===== config.mk =====
export PLATFORM = ihp-sg13g2
export DESIGN_NAME = ps2_scancode_decoder
export DESIGN_NICKNAME = d
export VERILOG_FILES = /design/src/rtl/ps2_pkg.sv /design/src/rtl/ps2_event_fifo.sv /design/src/rtl/ps2_scancode_decoder.sv
export SDC_FILE = /design/constraint.sdc
export NUM_CORES = 1
export LEC_CHECK = 0
export BUFFER_PORTS_ARGS = -buffer_cell sg13g2_buf_2
export CELL_PAD_IN_SITES_DETAIL_PLACEMENT = 1
export CELL_PAD_IN_SITES_GLOBAL_PLACEMENT = 1
export CORE_ASPECT_RATIO = 0.75
export CORE_MARGIN = 35
export CORE_UTILIZATION = 51
export CTS_CLUSTER_DIAMETER = 30
export DETAILED_ROUTE_END_ITERATION = 7
export PLACE_DENSITY = 0.9
export SLEW_MARGIN = 25
export SYNTH_ARGS = -nofsm -noshare
export SYNTH_HDL_FRONTEND = slang
export SYNTH_SLANG_ARGS = --single-unit

===== constraint.sdc =====
create_clock -name clk -period 1.7 [get_ports clk]
set_input_delay 0.425 -clock clk [delete_from_list [all_inputs] [get_ports clk]]
set_output_delay 0.425 -clock clk [all_outputs]
set_load 0.02 [all_outputs]

===== src/rtl/ps2_pkg.sv =====
// ps2_pkg
//   Shared types and constants for the PS/2 Set-2 scan code decoder.
//   - ps2_prefix_state_t : prefix-tracking FSM state
//   - PS2_* byte constants : prefix bytes and controller housekeeping bytes
//   - ps2_key_event_t : one decoded key event, {extended, released, code}
//   - is_housekeeping() : true for bytes the controller emits on its own
//     (BAT result, ACK, resend, error codes) rather than key codes
package ps2_pkg;

  typedef enum logic [1:0] {
    ST_IDLE    = 2'd0,
    ST_EXT     = 2'd1,
    ST_BRK     = 2'd2,
    ST_EXT_BRK = 2'd3
  } ps2_prefix_state_t;

  localparam logic [7:0] PS2_EXT    = 8'hE0;
  localparam logic [7:0] PS2_BRK    = 8'hF0;
  localparam logic [7:0] PS2_BAT_OK = 8'hAA;
  localparam logic [7:0] PS2_ACK    = 8'hFA;
  localparam logic [7:0] PS2_RESEND = 8'hFE;
  localparam logic [7:0] PS2_ERR0   = 8'h00;
  localparam logic [7:0] PS2_ERR1   = 8'hFF;

  typedef struct packed {
    logic       extended;
    logic       released;
    logic [7:0] code;
  } ps2_key_event_t;

  function automatic logic is_housekeeping(input logic [7:0] b);
    return (b == PS2_BAT_OK) || (b == PS2_ACK) || (b == PS2_RESEND) ||
           (b == PS2_ERR0)   || (b == PS2_ERR1);
  endfunction

endpackage


===== src/rtl/ps2_event_fifo.sv =====
// ps2_event_fifo
//   First-word fall-through FIFO of ps2_key_event_t.
//   Ports:
//     clk, reset  : clock, asynchronous active-high reset
//     push        : write push_data this cycle (ignored when full unless a
//                   pop happens in the same cycle)
//     push_data   : event to write
//     pop         : consume the head entry (ignored when empty)
//     pop_data    : head entry; reads as all zeros while empty
//     full, empty : occupancy flags
//     count       : number of occupied entries
//   Handshake: the head is offered whenever empty=0; it is consumed on a
//   clock edge where pop=1 and empty=0.
module ps2_event_fifo
  import ps2_pkg::*;
#(
  parameter int DEPTH = 8
) (
  input  logic                       clk,
  input  logic                       reset,
  input  logic                       push,
  input  ps2_key_event_t             push_data,
  input  logic                       pop,
  output ps2_key_event_t             pop_data,
  output logic                       full,
  output logic                       empty,
  output logic [$clog2(DEPTH):0]     count
);

  localparam int AW = $clog2(DEPTH);
  localparam int CW = AW + 1;

  ps2_key_event_t mem [DEPTH];
  logic [AW-1:0]  wr_ptr;
  logic [AW-1:0]  rd_ptr;
  logic           push_ok;
  logic           pop_ok;

  assign full  = (count == CW'(DEPTH));
  assign empty = (count == '0);

  // A full FIFO still accepts a push when the head leaves in the same cycle.
  assign pop_ok  = pop & ~empty;
  assign push_ok = push & (~full | pop_ok);

  // Zeroed while empty so the head reads as a clean value after reset.
  assign pop_data = empty ? '0 : mem[rd_ptr];

  always_ff @(posedge clk) begin
    if (push_ok) mem[wr_ptr] <= push_data;
  end

  // Pointers are AW bits wide and DEPTH is a power of two, so they wrap
  // naturally.
  always_ff @(posedge clk or posedge reset) begin
    if (reset) begin
      wr_ptr <= '0;
      rd_ptr <= '0;
      count  <= '0;
    end else begin
      if (push_ok) wr_ptr <= wr_ptr + AW'(1);
      if (pop_ok)  rd_ptr <= rd_ptr + AW'(1);
      case ({push_ok, pop_ok})
        2'b10:   count <= count + CW'(1);
        2'b01:   count <= count - CW'(1);
        default: count <= count;
      endcase
    end
  end

endmodule


===== src/rtl/ps2_scancode_decoder.sv =====
// ps2_scancode_decoder
//   Collapses PS/2 Set-2 byte sequences (E0 / F0 prefixes) into single key
//   events and queues them in a FWFT FIFO for the consumer.
//   Ports:
//     clk, reset    : clock, asynchronous active-high reset
//     scan_code     : received byte, valid with scan_valid
//     scan_valid    : one-cycle pulse, good frame
//     scan_error    : one-cycle pulse, bad frame (wins over scan_valid)
//     key_code      : code of the head event
//     key_extended  : head event was preceded by E0
//     key_released  : head event was preceded by F0
//     key_valid     : FIFO non-empty
//     key_ready     : consumer accepts the head event
//     overflow      : sticky, an event was dropped on a full FIFO
//     overflow_clr  : clears overflow, wins over a same-cycle set
//     fifo_count    : occupied FIFO entries
//     dbg_state     : current prefix FSM state
//   Handshake: an event is transferred on a clock edge where key_valid=1 and
//   key_ready=1; key_* are stable while key_valid=1 and key_ready=0.
module ps2_scancode_decoder
  import ps2_pkg::*;
#(
  parameter int FIFO_DEPTH     = 8,
  parameter int PREFIX_TIMEOUT = 100000
) (
  input  logic                          clk,
  input  logic                          reset,
  input  logic [7:0]                    scan_code,
  input  logic                          scan_valid,
  input  logic                          scan_error,
  output logic [7:0]                    key_code,
  output logic                          key_extended,
  output logic                          key_released,
  output logic                          key_valid,
  input  logic                          key_ready,
  output logic                          overflow,
  input  logic                          overflow_clr,
  output logic [$clog2(FIFO_DEPTH):0]   fifo_count,
  output ps2_prefix_state_t             dbg_state
);

  localparam int TW = $clog2(PREFIX_TIMEOUT);

  ps2_prefix_state_t state;
  logic [TW-1:0]     tmo_cnt;
  logic              good_byte;
  logic              push;
  logic              drop;
  ps2_key_event_t    new_event;
  ps2_key_event_t    head;
  logic              fifo_full;
  logic              fifo_empty;

  assign dbg_state = state;

  // A bad frame masks any simultaneous good-frame pulse.
  assign good_byte = scan_valid & ~scan_error;

  always_comb begin
    new_event          = '0;
    new_event.code     = scan_code;
    new_event.extended = (state == ST_EXT) || (state == ST_EXT_BRK);
    new_event.released = (state == ST_BRK) || (state == ST_EXT_BRK);
  end

  // Housekeeping bytes are only filtered when no prefix is pending; after a
  // prefix they are legitimate key codes (e.g. F0 AA is the break of 0xAA).
  assign push = good_byte && (scan_code != PS2_EXT) && (scan_code != PS2_BRK) &&
                !((state == ST_IDLE) && is_housekeeping(scan_code));

  // Full implies non-empty, so key_ready alone tells whether the head leaves.
  assign drop = push & fifo_full & ~key_ready;

  // Prefix FSM and stall timeout. A byte arriving on the same edge that the
  // timeout would expire takes precedence, since it restarts the sequence.
  always_ff @(posedge clk or posedge reset) begin
    if (reset) begin
      state   <= ST_IDLE;
      tmo_cnt <= '0;
    end else if (scan_error) begin
      state   <= ST_IDLE;
      tmo_cnt <= '0;
    end else if (scan_valid) begin
      tmo_cnt <= '0;
      if (scan_code == PS2_EXT) begin
        state <= ST_EXT;
      end else if (scan_code == PS2_BRK) begin
        case (state)
          ST_IDLE: state <= ST_BRK;
          ST_EXT:  state <= ST_EXT_BRK;
          default: state <= state;
        endcase
      end else begin
        state <= ST_IDLE;
      end
    end else if (state != ST_IDLE) begin
      if (tmo_cnt == TW'(PREFIX_TIMEOUT - 1)) begin
        state   <= ST_IDLE;
        tmo_cnt <= '0;
      end else begin
        tmo_cnt <= tmo_cnt + TW'(1);
      end
    end
  end

  always_ff @(posedge clk or posedge reset) begin
    if (reset)             overflow <= 1'b0;
    else if (overflow_clr) overflow <= 1'b0;
    else if (drop)         overflow <= 1'b1;
  end

  ps2_event_fifo #(
    .DEPTH (FIFO_DEPTH)
  ) u_fifo (
    .clk       (clk),
    .reset     (reset),
    .push      (push),
    .push_data (new_event),
    .pop       (key_ready),
    .pop_data  (head),
    .full      (fifo_full),
    .empty     (fifo_empty),
    .count     (fifo_count)
  );

  assign key_valid    = ~fifo_empty;
  assign key_code     = head.code;
  assign key_extended = head.extended;
  assign key_released = head.released;

endmodule


=== Word level (Yosys, flattened, before mapping) ===
Memories as Yosys holds them, arrays and structs flattened.
Index checks and enable logic that the tools add are counted.

* Register bits: 30
* Memory bits (writable): 80
* Input bits: 14
* Logic and storage cells: 75
* Memories kept: 1

* Add/subtract/negate cells: 5
* Equality and inequality tests: 16
* Muxes and demuxes: 17
* Bitwise logic cells: 10
* Reductions and logical operators: 20

{| class="wikitable"
|+ Memories
! name !! words !! bits a word !! rd ports !! clocked after Yosys merged registers in !! write ports !! RTL line !! source
|-
| u_fifo.mem || 8 || 10 || 1 || 0 || 1 || ps2_event_fifo.sv:33 || <nowiki>ps2_key_event_t mem [DEPTH];</nowiki>
|}

{| class="wikitable"
|+ Operators by type and width
! operator !! number
|-
| 17-bit two-way mux || 4
|-
| 8-bit equality test (second input constant) || 6
|-
| 17-bit by 1-bit adder with 17-bit output (second input constant) || 1
|-
| 17-bit equality test (second input constant) || 1
|-
| 8-bit inequality test (second input constant) || 2
|-
| 2-bit two-way mux || 6
|-
| 10-bit two-way mux || 1
|-
| 8-bit logical NOT || 1
|-
| 4-bit case mux with 2 select lines || 1
|-
| 3-bit by 1-bit adder with 3-bit output (second input constant) || 2
|-
| 2-bit equality test (second input constant) || 3
|-
| 1-bit logical OR || 6
|-
| 6-bit inequality test (second input constant) || 1
|-
| 2-bit nonzero test || 3
|-
| 3-bit nonzero test || 2
|-
| 1-bit bitwise AND || 5
|-
| 4-bit by 1-bit adder with 4-bit output (second input constant) || 1
|-
| 2-bit by 1-bit equality test with 1-bit output (second input constant) || 2
|-
| 4-bit equality test (second input constant) || 1
|-
| 1-bit logical AND || 4
|-
| 4-bit logical NOT || 1
|-
| 1-bit two-way mux || 4
|-
| 1-bit NOT || 4
|-
| 2-bit case mux with 2 select lines || 1
|-
| 5 further kinds || 5
|}

=== Longest topological paths before layout ===
Gate-level depths: netlist of the first run.

* Depth after elaboration: 12
* Mapped depth: 9
* Mapped depth without buffers: 6

=== Cells and area by module ===
Synthesis of the first run repeated with hierarchy kept, for this count alone.

* Cell total of the unflattened synthesis: 499
* Area, all modules: 10245.8 um^2

{| class="wikitable"
|+ By module, submodules not included
! module !! instances !! cells an instance !! area an instance (um^2) !! seq. area each (um^2)
|-
| ps2_event_fifo || 1 || 370 || 8197.3 || 4409.0
|-
| ps2_scancode_decoder || 1 || 129 || 2048.5 || 979.8
|}

=== Worst setup path before layout of the first run ===
OpenSTA, ideal clock, no wires.

* Path type: input to register
* Start: input port scan_code[0]
* End: memory u_fifo.mem[7][8] (netlist name)
* Arrival time: 1.332 ns
* Data required time: 1.578 ns
* Slack: 0.246 ns
* Stages: 9
* Buffers on the path: 3
* Cells stage by stage: buf_4 -> or2_1 -> nor4_1 -> a221oi_1 -> and2_1 -> buf_8 -> nand3_1 -> buf_4 -> mux2_1

* Longest elaborated chain between the ends: 11
* Elaborated cells on any way between the ends: 19

{| class="wikitable"
|+ Ends and longest elaborated chain
! what !! RTL line !! source
|-
| from (decl) || ps2_scancode_decoder.sv:28 || <nowiki>input logic [7:0] scan_code,</nowiki>
|-
| 8-bit equality test || ps2_pkg.sv:32 || <nowiki>return (b == PS2_BAT_OK) || (b == PS2_ACK) || (b == PS2_RESEND) ||</nowiki>
|-
| 1-bit logical OR (3 in series) || ps2_pkg.sv:32 ||
|-
| 1-bit logical OR || ps2_pkg.sv:33 || <nowiki>(b == PS2_ERR0) || (b == PS2_ERR1);</nowiki>
|-
| 1-bit logical AND || ps2_scancode_decoder.sv:69 || <nowiki>!((state == ST_IDLE) && is_housekeeping(scan_code));</nowiki>
|-
| 1-bit logical NOT || ps2_scancode_decoder.sv:69 ||
|-
| 1-bit logical AND * || ps2_scancode_decoder.sv:68 || <nowiki>assign push = good_byte && (scan_code != PS2_EXT) && (scan_code != PS2_BRK) &&</nowiki>
|-
| 1-bit bitwise AND * || ps2_event_fifo.sv:44 || <nowiki>assign push_ok = push & (~full | pop_ok);</nowiki>
|-
| 1-bit two-way mux * || ps2_event_fifo.sv:50 || <nowiki>if (push_ok) mem[wr_ptr] <= push_data;</nowiki>
|-
| 1-bit two-way mux (implied by the code) * || ps2_event_fifo.sv:50 ||
|-
| to (decl) || ps2_event_fifo.sv:33 ||
|}

Every way passes the cells marked *; elsewhere a longest branch is shown, timed or not.

=== Worst setup path in the final report of the first run ===
* Start: register u_fifo.rd_ptr[0]
* End: output port key_code[4]

* Longest elaborated chain between the ends: 2

{| class="wikitable"
|+ Ends and longest elaborated chain
! what !! RTL line !! source
|-
| from (decl) || ps2_event_fifo.sv:35 || <nowiki>logic [AW-1:0] rd_ptr;</nowiki>
|-
| from (signal assigned) || ps2_event_fifo.sv:62 || <nowiki>if (pop_ok) rd_ptr <= rd_ptr + AW'(1);</nowiki>
|-
| memory read 8 x 10 bit || -- ||
|-
| 10-bit two-way mux || ps2_event_fifo.sv:47 || <nowiki>assign pop_data = empty ? '0 : mem[rd_ptr];</nowiki>
|-
| to (decl) || ps2_scancode_decoder.sv:31 || <nowiki>output logic [7:0] key_code,</nowiki>
|}

No other way between the ends.

==> summary.json, run 1 <==
{
  "maximum_number_of_pins_on_one_net_before_global_route_repair": 17,
  "yosys_reg_bits": 110,
  "first_global_vias": 4123,
  "synthesis.instances": 449,
  "dieWidth_um": 231,
  "drt_first_pass_iters": 4,
  "grt_antenna_before_repair": 0,
  "mappedNetlistArea_um2": 9910,
  "tritoncts_clock_tree": "done",
  "number_of_placed_instances_taps_included": 572,
  "drt-vias-per-instance": 6.50,
  "n_antenna_cell": 0,
  "global_route.usage.total_pct": 6.49,
  "finalHoldViolCount": 0,
  "final_replace_weighted_congestion": 0.473,
  "final.fill_count": 1091,
  "clkTransAtPathRegs_ns": 0.03,
  "io-pin-count": 32,
  "final_layout_size_suffix_gt1_share_pct": 14.7,
  "route.antenna.remaining_nets": 0,
  "synthesis.yosys.warnings": 1,
  "hpwlAfterDp_um": 14500,
  "syn_area_per_cell_um2": 22.1,
  "maxCapViolations": 0,
  "period_minus_slack_ns": 1.65,
  "worst_pin_slew_ns": 0.286,
  "violations_in_the_final_reports": "max-fanout violations",
  "dominant_synthesized_flop_cell": "sg13g2_dfrbpq_1",
  "critical_path_required_ns": 1.27,
  "layout-area-overhead-vs-synth_pct": 18.3,
  "wirelength_um": 21300,
  "hp-class": "input pin to flop",
  "worstPathArrival_ns": 1.22,
  "route.detailed.wl_per_inst_um": 35.9,
  "timing.critical_path.from_type": "flop",
  "status": "finished with violations",
  "via_count": 3856,
  "dieHeight_um": 191,
  "finClkSkew_ns": 0.00940,
  "tap-cell-count": 0,
  "timing.slew.headroom_pct": 88.6,
  "yosysUniqueCellTypes": 30,
  "port_buffers": 31,
  "clock-sinks": 110,
  "max_rail_drop_vdd_mv": 5.43,
  "fp.coreArea_um2": 18800,
  "initial_utilization_pct": 52.6,
  "initialDrtViolationCount": 171,
  "worstSkewPairLatency_ns": 0.31,
  "critical_path.max_fanout": 8,
  "htree_num_levels": 4,
  "grt_pass1_wl_um": 32300,
  "drv_fanout": 1,
  "total_power_w": 0.00980,
  "timing.final.max_slew_violations": 0,
  "grt_remaining_overflow": 0,
  "setup_viol_count_final": 0,
  "total_nets_final": 607,
  "post_cts_hold_fix_bufs": 0,
  "cts_max_path_buffers": 2,
  "grt_setup_unrepaired": "true",
  "number_of_cts_inserted_buffers": 17,
  "clock_tree.root_cell": "sg13g2_buf_8",
  "worstSetupEndpointType": "output pin",
  "filler_free_cell_count_of_the_finished_design": 593,
  "path_class": "flop to output pin",
  "detail_route.drc_violations": 0,
  "die-area_um2": 44000,
  "powerDensity_nw_per_um2": 836,
  "row_count": 31,
  "power.static_leakage_nw": 465,
  "maxClockFrequency_mhz": 608,
  "seq_area_frac_synth_pct": 54.4,
  "timing.final.crit_share_pct": 96.8
}
cell usage in the layout, fill, tap and decap left out, drive strengths merged, types with 2 or more instances in the layout:
| cell | Yosys | routed |
|---|---|---|
| a21oi | 18 | 18 |
| or3 | 2 | 2 |
| xnor2 | 5 | 5 |
| nor2 | 21 | 21 |
| o21ai | 13 | 13 |
| xor2 | 12 | 12 |
| buf | 41 | 104 |
| tiehi | 1 | 80 |
| mux4 | 20 | 20 |
| inv | 11 | 13 |
| nor2b | 8 | 8 |
| or2 | 5 | 5 |
| nor3 | 7 | 7 |
| nand2b | 16 | 16 |
| dfrbpq | 110 | 110 |
| and3 | 3 | 3 |
| nand3b | 4 | 4 |
| nand2 | 28 | 28 |
| nand3 | 18 | 18 |
| nor4 | 5 | 5 |
| mux2 | 80 | 80 |
| and2 | 7 | 7 |
| nand4 | 9 | 9 |
| a22oi | 2 | 2 |
| or4 | 2 | 2 |
flip-flops by register name, indices dropped and copies added (netlist names):
register       cells
u_fifo.mem        80
tmo_cnt           17
u_fifo.count       4
u_fifo.rd_ptr      3
u_fifo.wr_ptr      3
dbg_state          2
overflow           1
cell families (layout without fill, tap and decap cells):
group | count (synthesis) | count (layout) | synth area share [%]
xor gates and xnor gates | 17 | 17 | 2.49
buffers and inverters | 52 | 117 | 5.25
AOI/OAI and AO/OA | 34 | 34 | 3.20
DFF | 110 | 110 | 54.4
and+or+nand+nor | 135 | 135 | 12.3
muxes | 100 | 100 | 22.3
other | 1 | 80 | 0.0732
worst paths after layout:
path                            depth (start not counted)                           end  slack, ns                          from
max in group asynchronous                               4  u_fifo.wr_ptr[1]$_DFFE_PP0P_       0.88                         reset
worst min register to register                          1  u_fifo.wr_ptr[0]$_DFFE_PP0P_       0.30  u_fifo.wr_ptr[0]$_DFFE_PP0P_
min in group asynchronous                               2          overflow$_DFFE_PP0P_       0.49                         reset
worst max-delay path                                    5                   key_code[4]       0.05  u_fifo.rd_ptr[0]$_DFFE_PP0P_
worst min-delay path                                    2          overflow$_DFFE_PP0P_       0.24                  overflow_clr
worst max register to register                          8    u_fifo.mem[6][3]$_DFFE_PP_       0.08      dbg_state[1]$_DFFE_PP0P_
critical path, cell delays in order (launching register included):
cell and delay [ns]:
sg13g2_dfrbpq_2 0.25, sg13g2_buf_8 0.14, sg13g2_mux4_1 0.26, sg13g2_nand2_1 0.07
sg13g2_a21oi_2 0.08, sg13g2_buf_2 0.11
area by class of cell:
type | instances | area, µm² | area share [%]
clock inverters | 2 | 10.9 | 0.0929
tie cells | 80 | 581 | 4.95
clock buffers | 17 | 749 | 6.39
repair buffers | 87 | 907 | 7.74
flip-flops and latches | 110 | 5400 | 46.0
inverters | 11 | 59.9 | 0.511
multi-input cells | 286 | 4020 | 34.3
where the power goes:
| group | internal, W | switching, W |
|---|---|---|
| clock | 0.00141 | 0.000766 |
| sequential | 0.00466 | 0.000414 |
| combinational | 0.00146 | 0.00109 |
| total | 0.00754 | 0.00227 |
per-layer routing:
| layer | vias to the layer above | wire length (µm) | track usage (%) | part of all wire [%] |
|---|---|---|---|---|
| Metal1 | 1893 | - | - | - |
| Metal2 | 1876 | 12800 | 17.8 | 60 |
| Metal3 | 87 | 8090 | 8.99 | 38 |
| Metal4 | 0 | 454 | 0.146 | 2.1 |
| Metal5 | - | 0 | 0 | 0 |
Yosys cell counts (7+ instances only):
master | n | area [µm²]
sg13g2_nand4_1 | 9 | 98.0
sg13g2_o21ai_1 | 13 | 118
sg13g2_buf_4 | 12 | 174
sg13g2_nand2_1 | 28 | 203
sg13g2_nand2b_1 | 16 | 145
sg13g2_buf_1 | 19 | 138
sg13g2_nor2_1 | 21 | 152
sg13g2_nand3_1 | 18 | 163
sg13g2_mux2_1 | 80 | 1450
sg13g2_nor3_1 | 7 | 63.5
sg13g2_xor2_1 | 12 | 174
sg13g2_inv_1 | 11 | 59.9
sg13g2_and2_1 | 7 | 63.5
sg13g2_a21oi_1 | 18 | 163
sg13g2_mux4_1 | 20 | 762
sg13g2_dfrbpq_1 | 110 | 5390
sg13g2_nor2b_1 | 8 | 72.6
metrics by stage:
| stage | utilization, % | hold WS, ns | setup TNS (ns) | setup WS, ns | instance area (µm²) |
|---|---|---|---|---|---|
| after floorplan | - | 0.265 | 0 | 0.246 | 10500 |
| after global placement | 57.7 | 0.279 | -0.973 | -0.0720 | 10900 |
| after detailed placement | 57.7 | 0.284 | -1.75 | -0.125 | 10900 |
| after CTS | 62.1 | 0.222 | 0 | 0.00480 | 11700 |
| after global routing | 62.2 | 0.219 | -0.196 | -0.0403 | 11700 |
| final | 62.2 | 0.244 | 0 | 0.0544 | 11700 |
repair_timing:
action                     4_1_cts  5_1_grt
setup endpoints to repair       35       27
setup buffers                    2        0
gates resized for setup         11        8
gates cloned                     0        0
pin swaps                        2        4
Power figures use the tool's default switching activity.
==> run 2, diff against run 1 <==
==> constraint.sdc (replaced) <==
create_clock -name clk -period 1.7 [get_ports clk]
set_input_delay 0.085 -clock clk [delete_from_list [all_inputs] [get_ports clk]]
set_output_delay 0.085 -clock clk [all_outputs]
set_load 0.02 [all_outputs]
==> run 2 against run 1 <==
The run still ends with max-fanout violations unresolved. Clock-buffer cell count is the same. Critical path depth increased by 4. Clock power hardly changed. Maximum frequency is 1.3% higher. First-iteration DRC count down 1.8%. Critical path type is now flop to flop. Critical endpoint is now u_fifo.mem[6][9]$_DFFE_PP_. Highest routed layer unchanged.
==> summary.json, run 2 (synthesis results as in run 1) <==
{
  "final_layout_size_suffix_gt1_share_pct": 10.4,
  "fp.coreArea_um2": 18800,
  "global_route.usage.total_pct": 5.98,
  "period_minus_slack_ns": 1.62,
  "worst_r2r_path_depth": 9,
  "clock-sinks": 110,
  "layout_setup_ws_ns": 0.0758,
  "power.static_leakage_nw": 472,
  "dieWidth_um": 231,
  "setup_viol_count_final": 0,
  "maxCapViolations": 0,
  "maximum_number_of_pins_on_one_net_before_global_route_repair": 17,
  "die-area_um2": 44000,
  "status": "finished with violations",
  "dieHeight_um": 191,
  "timing.final.crit_share_pct": 95.5,
  "total_power_w": 0.00957,
  "grt_pass1_wl_um": 30100,
  "multi_input_comb_area_um2": 4000,
  "reg2reg_to": "u_fifo.mem[6][9]$_DFFE_PP_",
  "timing.final.max_slew_violations": 0,
  "io-pin-count": 32,
  "critical_path_required_ns": 1.88,
  "initialDrtViolationCount": 168,
  "drt-vias-per-instance": 6.30,
  "max_rail_drop_vdd_mv": 12.2,
  "final.fill_count": 1101,
  "timing.slew.headroom_pct": 88.2,
  "path_class": "flop to flop",
  "worstSetupEndpointType": "flop",
  "layout-area-overhead-vs-synth_pct": 16.5,
  "finalHoldViolCount": 0,
  "clkTransAtPathRegs_ns": 0.03,
  "post-route-cell-area_um2": 11500,
  "metal2Wirelength_um": 11200,
  "drt_first_pass_iters": 4,
  "via_count": 3742,
  "setup.worst_path.start": "dbg_state[1]$_DFFE_PP0P_",
  "initial_utilization_pct": 52.6,
  "cts_max_path_buffers": 2,
  "critical_path.reg2reg.startpoint": "dbg_state[1]$_DFFE_PP0P_",
  "final_replace_weighted_congestion": 0.482,
  "final_cell_mix": "110 x sg13g2_dfrbpq_1, 80 x sg13g2_mux2_1, 80 x sg13g2_tiehi",
  "total_nets_final": 608,
  "tap-cell-count": 0,
  "grt_antenna_before_repair": 0,
  "finClkSkew_ns": 0.00601,
  "port_buffers": 31,
  "maxClockFrequency_mhz": 616,
  "clock_tree.root_cell": "sg13g2_buf_8",
  "hp-class": "input pin to flop",
  "worstPathArrival_ns": 1.80,
  "detailedPlace.worstSlack_ns": 0.0296,
  "worstSkewPairLatency_ns": 0.30,
  "htree_num_levels": 4,
  "worst_pin_slew_ns": 0.297,
  "row_count": 31,
  "grt_remaining_overflow": 0,
  "detail_route.drc_violations": 0,
  "number_of_cts_inserted_buffers": 17,
  "n_antenna_cell": 0,
  "first_global_vias": 4050,
  "largest_register_ffs": 80,
  "rrSetupSlack_ns": 0.08,
  "route.detailed.wl_per_inst_um": 33.3,
  "route.antenna.remaining_nets": 0,
  "wirelength_um": 19800,
  "tritoncts_clock_tree": "done",
  "hpwlAfterDp_um": 14100,
  "mostFrequentLayoutCell": "sg13g2_dfrbpq_1",
  "detailroute.wirelength.metal3_um": 8040,
  "critical_path.max_fanout": 7,
  "powerDensity_nw_per_um2": 828,
  "drv_fanout": 1,
  "max_flop_register": "u_fifo.mem",
  "postPlaceCellArea_um2": 10700,
  "violations_in_the_final_reports": "max-fanout violations",
  "reg_top3": "u_fifo.mem x80, tmo_cnt x17, u_fifo.count x4",
  "worst_setup_path_endpoint": "u_fifo.mem[6][9]$_DFFE_PP_",
  "dr_wl_metal4_um": 554,
  "sequential_cell_area_um2": 5390,
  "timing.critical_path.from_type": "flop"
}
==> run 2: changes by cell type in the layout (fill, tap and decap cells not counted), sizes merged <==
cell,delta
dlygate4sd3,+2
buf,-1
==> run 2: through the flow <==
| step | setup TNS (ns) | util, % | instances | hold WS (ns) |
|---|---|---|---|---|
| detailed placement | 0 | 56.9 | 570 | 0.206 |
| finish | 0 | 61.3 | 594 | 0.0670 |
| floorplan | 0 | - | 528 | 0.141 |
| global route | -0.00530 | 61.3 | 594 | 0.0560 |
| CTS | 0 | 61.1 | 591 | 0.0617 |
| global placement | 0 | 56.9 | 570 | 0.203 |
==> run 2: worst min-delay path by stage <==
| stage | start | to | slack (ns) | depth (start not counted) |
|---|---|---|---|---|
| final | scan_error | tmo_cnt[11]$_DFFE_PP0P_ | 0.07 | 3 |
| after global routing | scan_error | tmo_cnt[11]$_DFFE_PP0P_ | 0.06 | 3 |
| after CTS | scan_error | tmo_cnt[11]$_DFFE_PP0P_ | 0.06 | 3 |
| after detailed placement | overflow_clr | overflow$_DFFE_PP0P_ | 0.21 | 2 |
| after global placement | overflow_clr | overflow$_DFFE_PP0P_ | 0.20 | 2 |
| after floorplan | overflow_clr | overflow$_DFFE_PP0P_ | 0.14 | 1 |
==> run 2: repair_timing <==
item / 4_1_cts / 5_1_grt
hold buffers: 2 / 0
setup buffers: 0 / 3
resized for setup: 0 / 6
endpoints found under the setup margin: 0 / 79
endpoints found under the hold margin: 2 / 0
==> run 2: area by class of cell <==
| type | instances | share of cell area [%] |
|---|---|---|
| clock buffer | 17 | 6.49 |
| clock inverter | 2 | 0.0943 |
| inverter | 11 | 0.518 |
| multi-input combinational | 286 | 34.6 |
| sequential | 110 | 46.7 |
| tie | 80 | 5.03 |
| timing repair buffer | 88 | 6.61 |
==> run 2: power by group <==
group          internal [W]  switching [W]  total (W)
registers           0.00466       0.000423    0.00508
logic               0.00135       0.000971    0.00232
clock network       0.00141       0.000751    0.00216
==> run 2: critical path, cell delays in order, from the launching register on <==
cell             delay (ns)
sg13g2_dfrbpq_1        0.25
sg13g2_or2_2           0.17
sg13g2_o21ai_1         0.08
sg13g2_a221oi_1        0.17
sg13g2_buf_2           0.13
sg13g2_buf_1           0.08
sg13g2_and2_1          0.13
sg13g2_nand3_1         0.16
sg13g2_buf_2           0.18
sg13g2_mux2_1          0.16
==> run 2: layer usage <==
metal / vias to the layer above / share of wire [%] / GRT usage, %
Metal1: 1895 / - / -
Metal2: 1763 / 57 / 15.8
Metal3: 84 / 41 / 8.87
Metal4: 0 / 2.8 / 0.0781
Metal5: - / 0 / 0
